**src/rtl/i2c_tx_sequencer.sv**
```systemverilog
// I2C target transmit sequencer: shifts bytes onto SDA (open-drain) MSB first in
// response to a read addressed by an upstream stage, and samples the controller's ACK/NACK.
module i2c_tx_sequencer #(
  parameter int         SYNC_STAGES   = 2,
  parameter logic [7:0] UNDERRUN_FILL = 8'hFF
) (
  input  logic       clk,
  input  logic       reset,
  input  logic       scl_in,
  input  logic       sda_in,
  output logic       sda_oe,
  input  logic       start_read,
  input  logic       bus_abort,
  input  logic [7:0] tx_data,
  input  logic       tx_valid,
  output logic       tx_ready,
  output logic       underrun,
  output logic       nack_seen,
  output logic       busy,
  output logic [2:0] state_dbg
);

  // Handshake: a byte load happens in the cycle the FSM decides to load; tx_ready is
  // asserted in that same cycle when tx_valid is high (tx_data is captured at the
  // closing clk edge), otherwise underrun is asserted and UNDERRUN_FILL is captured.
  typedef enum logic [2:0] {
    IDLE       = 3'd0,
    WAIT_FALL  = 3'd1,
    SHIFT      = 3'd2,
    ACK_REL    = 3'd3,
    ACK_SAMPLE = 3'd4
  } state_t;

  state_t                 state, state_n;
  logic [SYNC_STAGES-1:0] scl_sync, sda_sync;
  logic                   scl_prev;
  logic [7:0]             shift, shift_n;
  logic [2:0]             cnt, cnt_n;
  logic                   sda_oe_n;
  logic                   ack_bit, ack_bit_n;
  logic                   scl_s, sda_s, scl_fall, scl_rise;
  logic                   load, nack_p;

  assign scl_s    = scl_sync[SYNC_STAGES-1];
  assign sda_s    = sda_sync[SYNC_STAGES-1];
  assign scl_fall = scl_prev & ~scl_s;
  assign scl_rise = ~scl_prev & scl_s;

  always_ff @(posedge clk) begin
    if (!reset) begin
      scl_sync <= '1;
      sda_sync <= '1;
      scl_prev <= 1'b1;
      state    <= IDLE;
      shift    <= 8'h00;
      cnt      <= 3'd0;
      sda_oe   <= 1'b0;
      ack_bit  <= 1'b0;
    end else begin
      scl_sync[0] <= scl_in;
      sda_sync[0] <= sda_in;
      for (int i = 1; i < SYNC_STAGES; i++) begin
        scl_sync[i] <= scl_sync[i-1];
        sda_sync[i] <= sda_sync[i-1];
      end
      scl_prev <= scl_s;
      state    <= state_n;
      shift    <= shift_n;
      cnt      <= cnt_n;
      sda_oe   <= sda_oe_n;
      ack_bit  <= ack_bit_n;
    end
  end

  always_comb begin
    state_n   = state;
    shift_n   = shift;
    cnt_n     = cnt;
    sda_oe_n  = sda_oe;
    ack_bit_n = ack_bit;
    load      = 1'b0;
    nack_p    = 1'b0;
    if (bus_abort) begin
      state_n  = IDLE;
      sda_oe_n = 1'b0;
    end else begin
      case (state)
        IDLE: begin
          sda_oe_n = 1'b0;
          if (start_read) begin
            load    = 1'b1;
            state_n = WAIT_FALL;
          end
        end
        WAIT_FALL: begin
          if (scl_fall) begin
            sda_oe_n = ~shift[7];
            cnt_n    = 3'd7;
            state_n  = SHIFT;
          end
        end
        SHIFT: begin
          // Only SCL falls move data, so SDA never changes while SCL is high.
          if (scl_fall) begin
            if (cnt != 3'd0) begin
              shift_n  = {shift[6:0], 1'b0};
              cnt_n    = cnt - 3'd1;
              sda_oe_n = ~shift[6];
            end else begin
              sda_oe_n = 1'b0;
              state_n  = ACK_REL;
            end
          end
        end
        ACK_REL: begin
          if (scl_rise) begin
            ack_bit_n = sda_s;
            state_n   = ACK_SAMPLE;
          end
        end
        ACK_SAMPLE: begin
          if (!ack_bit) begin
            load    = 1'b1;
            state_n = WAIT_FALL;
          end else begin
            nack_p   = 1'b1;
            sda_oe_n = 1'b0;
            state_n  = IDLE;
          end
        end
        default: begin
          sda_oe_n = 1'b0;
          state_n  = IDLE;
        end
      endcase
    end
    if (load) begin
      shift_n = tx_valid ? tx_data : UNDERRUN_FILL;
    end
  end

  // Pulses are qualified by reset so nothing fires while reset is held.
  assign tx_ready  = reset & load & tx_valid;
  assign underrun  = reset & load & ~tx_valid;
  assign nack_seen = reset & nack_p;
  assign busy      = (state != IDLE);
  assign state_dbg = state;

endmodule
```
**config.mk**
```make
export PLATFORM = asap7
export DESIGN_NAME = i2c_tx_sequencer
export DESIGN_NICKNAME = d
export VERILOG_FILES = /design/src/rtl/i2c_tx_sequencer.sv
export SDC_FILE = /design/constraint.sdc
export NUM_CORES = 1
export LEC_CHECK = 0
export ABC_AREA = 0
export BUFFER_PORTS_ARGS = -buffer_cell BUFx2_ASAP7_75t_R
export CORE_UTILIZATION = 56
export CORNER = WC
export DETAILED_ROUTE_END_ITERATION = 8
export HOLD_SLACK_MARGIN = 3.0
export PLACE_DENSITY = 0.86
export SETUP_SLACK_MARGIN = 10.0
export SLEW_MARGIN = 20
export SYNTH_ARGS = -nofsm -noshare
export SYNTH_HDL_FRONTEND = slang
export SYNTH_SLANG_ARGS = --single-unit
export TNS_END_PERCENT = 30
```
**constraint.sdc**
```tcl
# times in ps, capacitances in fF
create_clock -name clk -period 1055 [get_ports clk]
set_input_delay 52.75 -clock clk [delete_from_list [all_inputs] [get_ports clk]]
set_output_delay 52.75 -clock clk [all_outputs]
set_load 10 [all_outputs]
```
==> flow_metrics.py, run 1 <==
metrics = {
    "cts": {
        "h-tree-depth": 1,
        "hold_buffers": 0,
        "cts_tree": "done",
        "cts.path.max_buffers": 2,
        "cts_buffers": 3,
        "clk_latency_ps": 69,
        "clkTransAtPathRegs_ps": 51,
        "cts_setup_buffers": 0,
        "root_buffer": "BUFx2",
        "clock_sinks": 21,
        "cts_resized": 0,
    },
    "timing": {
        "finalCritPeriodShare_pct": 55.41,
        "hold_violations": 0,
        "worst_pin_slew_ps": 172.1,
        "relSlewSlack_pct": 46.23,
        "slew_viol_final": 0,
        "final.setup.tns_ps": 0,
        "max_freq_ghz": 1.711,
        "clock_skew_ps": 6.770,
        "setup_viol": 0,
        "rsz0062_at_grt": "no",
        "min_period_ps": 584.6,
    },
    "detailed_routing": {
        "avgRoutedWirePerCell_um": 1.579,
        "drcViolationCount": 0,
        "ant_nets": 0,
        "vias": 1307,
        "wirelength_um": 311,
        "drt_iter0_markers": 24,
        "firstDrtPassIters": 4,
        "viasPerCell": 6.635,
    },
    "floorplanning": {
        "io-pin-count": 23,
        "die_h_um": 7.670,
        "die_w_um": 7.670,
        "start_util_pct": 59.37,
        "die_area_um2": 58.83,
        "core_um2": 30.33,
        "rows": 20,
    },
    "synthesis": {
        "ys_warn_count": 1,
        "synthTopCellsByArea": "DFFHQNx1 (34%), NAND2x1 (9.2%), AO32x1 (4.5%)",
        "ys.flop_type": "DFFHQNx1",
        "ys_top_cells_by_count": "DFFHQNx1 (21), NAND2x1 (19), INVx1 (15)",
        "synthCells": 146,
        "async_reset_ff_share_pct": 0,
        "synth_seq_cells": 21,
        "synth.most_common_cell": "DFFHQNx1",
        "netlist_area_um2": 18.01,
        "synth_seq_area_share_pct": 34.01,
        "synth_area_per_cell_um2": 0.1233,
        "ys_types": 27,
        "syn_nets": 161,
        "synth_top_area_share_pct": 34.01,
        "yosys.area.top_type": "DFFHQNx1",
    },
    "critical_path": {
        "cp-start-kind": "register",
        "crit_path_max_fanout": 11,
        "worst_ep_required_time_ps": 1002,
        "path_cells": "INVx1 -> OR4x2 -> NOR2x1 -> AND2x2 -> BUFx2",
        "max_stage_delay_ps": 136,
        "end_kind": "output pin",
        "cp.arrival_ps": 532,
        "critPathKind": "reg -> out",
        "slowest_stage": "DFFHQNx1",
    },
    "layout": {
        "drive_above_1_share_pct": 38.22,
        "nets": 173,
        "n_antenna_cell": 0,
        "fin_area_um2": 19.41,
        "area_growth_syn_to_layout_pct": 7.775,
        "fillers": 165,
    },
    "placed_design": {
        "place_hpwl_um": 244.8,
        "place_area_um2": 19.11,
        "place_congestion": 0.4840,
        "port_buffers": 22,
    },
    "pwr": {
        "power_density_nw_per_um2": 1767,
        "ir_worst_vdd_mv": 0.8620,
        "leakage_nw": 240.9,
    },
    "run_status": {
        "status": "finished clean",
    },
    "flow_run": {
        "maxCapViolCount": 0,
    },
    "global_routing": {
        "grt_usage_pct": 6.631,
        "grt_pass1_wl_um": 510,
        "overflow": 0,
        "grt_pass1_vias": 1225,
        "grt_max_degree": 16,
    },
    "worst_hold_path": {
        "hp-class": "in -> reg",
    },
}
## critical path, delay by kind of cell, from the launching register on
kind                   cells  cell delay [ps]
AND/OR/NAND/NOR            3              188
flip-flops                 1              136
buffers and inverters      2              136
## through the flow
step                setup WS (ps)  hold slack (ps)  power (mW)  cells  util [%]
global route                452.1            5.448     0.03536    197     63.99
CTS                         475.3            9.919     0.03450    197     63.99
global placement            577.2            67.85     0.02661    193     63.03
floorplan                   611.7            67.36     0.02628    146         -
detailed placement          563.6            68.90     0.02675    193     63.03
finish                      470.4            12.01     0.03430    197     63.99
## metal layers
layer / wire (µm) / up-vias / GRT usage (%) / part of all wire, %
M5: 15 / 0 / 3.175 / 4.8
M6: 0 / 0 / 0 / 0
M7: 0 / - / 0 / 0
M2: 110 / 670 / 14.02 / 35
M3: 149 / 105 / 13.13 / 48
M4: 36 / 16 / 2.120 / 12
M1: - / 516 / - / -
## final timing paths
path | startpoint | to | slack [ps] | cells past startpoint
worst min register to register | scl_sync[0] | scl_sync[1] | 68 | 1
worst max-delay path | state_dbg[0] | tx_ready | 470 | 5
worst min-delay path | scl_in | scl_sync[0] | 12 | 2
worst max register to register | state_dbg[0] | shift[6] | 623 | 4
## final cells by class
type                       count  area [µm²]  area share, %
multi-input combinational     94       9.419          48.53
sequential                    21       6.124          31.56
timing repair buffer          22       1.604          8.264
tap                           40       1.166          6.011
inverter                      16      0.8019          4.132
clock buffer                   4      0.2916          1.503
## sequential cells by signal, indices dropped and copies added, names as in the netlist
signal,count
state_dbg,3
scl_prev,1
sda_oe,1
scl_sync,2
shift,8
ack_bit,1
sda_sync,2
cnt,3
## placed cells by master, fill, tap and decap left out, types with 2 or more instances in the layout
| cell type | synthesis | layout |
|---|---|---|
| AO32x1 | 7 | 7 |
| AND2x2 | 6 | 6 |
| INVx1 | 15 | 15 |
| DFFHQNx1 | 21 | 21 |
| AND4x2 | 3 | 3 |
| OR3x1 | 7 | 7 |
| AO21x1 | 6 | 6 |
| OAI21x1 | 2 | 2 |
| NAND2x1 | 19 | 19 |
| NOR2x1 | 4 | 4 |
| BUFx2 | 2 | 26 |
| OA21x2 | 6 | 6 |
| AND3x1 | 9 | 9 |
| OR2x2 | 9 | 9 |
| AND5x1 | 3 | 3 |
| OA211x2 | 5 | 5 |
| OR4x2 | 2 | 2 |
| NAND3x1 | 2 | 2 |
## cells by family (layout without fill, tap and decap cells)
kind of cell | count (synthesis) | after routing | synth area share (%)
AOI/OAI and AO/OA | 27 | 27 | 16.03
and+or+nand+nor | 66 | 66 | 35.38
xor gates and xnor gates | 1 | 1 | 0.8907
buffers and inverters | 31 | 42 | 13.68
DFF | 21 | 21 | 34.01
## report_power, final
| group | internal (mW) | switching [mW] |
|---|---|---|
| combinational | 0.00275 | 0.00284 |
| sequential | 0.0194 | 0.000801 |
| clock | 0.00301 | 0.00527 |
No activity file was read; power rests on OpenSTA's default activity.
==> run 2, diff against run 1 <==
==> constraint.sdc (replaced) <==
# times in ps, capacitances in fF
create_clock -name clk -period 550 [get_ports clk]
set_input_delay 27.5 -clock clk [delete_from_list [all_inputs] [get_ports clk]]
set_output_delay 27.5 -clock clk [all_outputs]
set_load 10 [all_outputs]
==> run 2 against run 1 <==
Net effect: worst setup slack worse by 440 ps; register-to-register slack worse by 500 ps; critical path depth did not move; clock power rose to 3.7 times the previous value; combinational power is 99% higher; clock skew increased by 0.34 ps; routed wire length unchanged; core utilization is 3.1 points higher; largest cell class unchanged; largest power group unchanged.
==> flow_metrics.py, run 2 (synthesized netlist as in run 1, its figures left out) <==
metrics = {
    "cts": {
        "cts_buffers": 3,
        "cts_tree": "done",
        "h-tree-depth": 1,
        "cts.path.max_buffers": 2,
        "cts_resized": 0,
        "clk_latency_ps": 72,
        "root_buffer": "BUFx2",
        "clock_sinks": 21,
        "clkTransAtPathRegs_ps": 60,
    },
    "floorplanning": {
        "start_util_pct": 59.37,
        "die_w_um": 7.670,
        "die_h_um": 7.670,
        "io-pin-count": 23,
        "die_area_um2": 58.83,
        "core_um2": 30.33,
        "rows": 20,
    },
    "timing": {
        "whs_ps": 7.941,
        "slew_viol_final": 0,
        "clock_skew_ps": 7.109,
        "fin_ws_ps": 31.71,
        "setup_viol": 0,
        "max_freq_ghz": 1.929,
        "hold_violations": 0,
        "rsz0062_at_grt": "no",
        "final.setup.tns_ps": 0,
        "min_period_ps": 518.3,
        "relSlewSlack_pct": 46.15,
        "worst_pin_slew_ps": 172.3,
        "finalCritPeriodShare_pct": 94.23,
    },
    "worst_hold_path": {
        "hp-class": "in -> reg",
        "hold_depth": 3,
        "hp-start": "tx_data[1]",
        "min_to": "shift[1]",
    },
    "critical_path": {
        "r2r_cells": 5,
        "rrSetupSlack_ps": 122,
        "crit_path_max_fanout": 11,
        "rr_endpoint": "shift[2]",
        "cp-start-kind": "register",
        "critPathKind": "reg -> out",
        "worst_ep_required_time_ps": 523,
        "cp.arrival_ps": 491,
        "end_kind": "output pin",
        "rr_startpoint": "state_dbg[2]",
    },
    "layout": {
        "largest-register": "shift",
        "fillers": 150,
        "regArea_um2": 6.124,
        "drive_above_1_share_pct": 41.21,
        "final_common_cell": "BUFx2",
        "nets": 181,
        "n_antenna_cell": 0,
        "multi_input_area_um2": 9.419,
        "largest_reg_flops": 8,
        "final_cells": 205,
        "final_cell_mix": "BUFx2 (33), DFFHQNx1 (21), NAND2x1 (19)",
        "fin_util_pct": 67.12,
        "area_growth_syn_to_layout_pct": 13.04,
    },
    "placed_design": {
        "place_congestion": 0.4966,
        "place_hpwl_um": 232.4,
        "port_buffers": 22,
        "dp_cells": 195,
        "pre_cts_ws_ps": 124.2,
    },
    "detailed_routing": {
        "drt_iter0_markers": 43,
        "firstDrtPassIters": 3,
        "wirelength_um": 311,
        "drcViolationCount": 0,
        "viasPerCell": 6.293,
        "avgRoutedWirePerCell_um": 1.517,
        "vias": 1290,
        "ant_nets": 0,
    },
    "pwr": {
        "power_density_nw_per_um2": 3965,
        "ir_worst_vdd_mv": 3.543,
        "leakage_nw": 258.8,
    },
    "global_routing": {
        "grt_max_degree": 14,
        "grt_pass1_vias": 1244,
        "overflow": 0,
        "grt_usage_pct": 6.780,
        "grt_pass1_wl_um": 514,
    },
    "run_status": {
        "status": "finished clean",
    },
    "flow_run": {
        "maxCapViolCount": 0,
    },
}
## run 2: worst max path at each step
stage                            to  cells after the start          from  slack (ps)
final                      underrun                      5  state_dbg[1]          32
after global routing       underrun                      5  state_dbg[1]          21
after floorplan           nack_seen                      3  state_dbg[2]         132
after detailed placement   tx_ready                      5  state_dbg[1]         124
after global placement     tx_ready                      5  state_dbg[1]         132
after CTS                  tx_ready                      5  state_dbg[1]          34
## run 2: stage by stage
stage               cell area [µm²]  total power, mW
floorplan                     18.01          0.05018
global placement              19.26          0.05092
detailed placement            19.26          0.05119
CTS                           20.14          0.08052
global route                  20.35          0.08241
finish                        20.35          0.08070
## run 2: power by group
part	switching [mW]	total, mW	internal (mW)
clock network	0.0117	0.0304	0.0187
logic	0.00559	0.0115	0.00576
registers	0.00153	0.0388	0.0372
## run 2: cell type report
| class | instances | share of cell area, % |
|---|---|---|
| clock buffer | 4 | 3.223 |
| inverter | 16 | 3.940 |
| multi-input combinational | 94 | 46.28 |
| sequential | 21 | 30.09 |
| tap | 40 | 5.731 |
| timing repair buffer | 30 | 10.74 |
## run 2: worst max-delay path, stage by stage (launching register included)
cell      delay [ps]
DFFHQNx1         160
INVx8             28
OR4x2             79
NOR2x1            48
AND2x2            44
BUFx2             57
## run 2: what timing repair did
item,in CTS,in global routing
setup buffers,0,0
hold endpoints to repair,8,3
hold buffers,3,3
## run 2: layer usage
layer / track usage, % / routed length [µm]
M7: 0 / 0
M3: 13.34 / 153
M5: 1.876 / 10
M4: 3.463 / 29
M6: 0 / 0
M2: 14.48 / 118
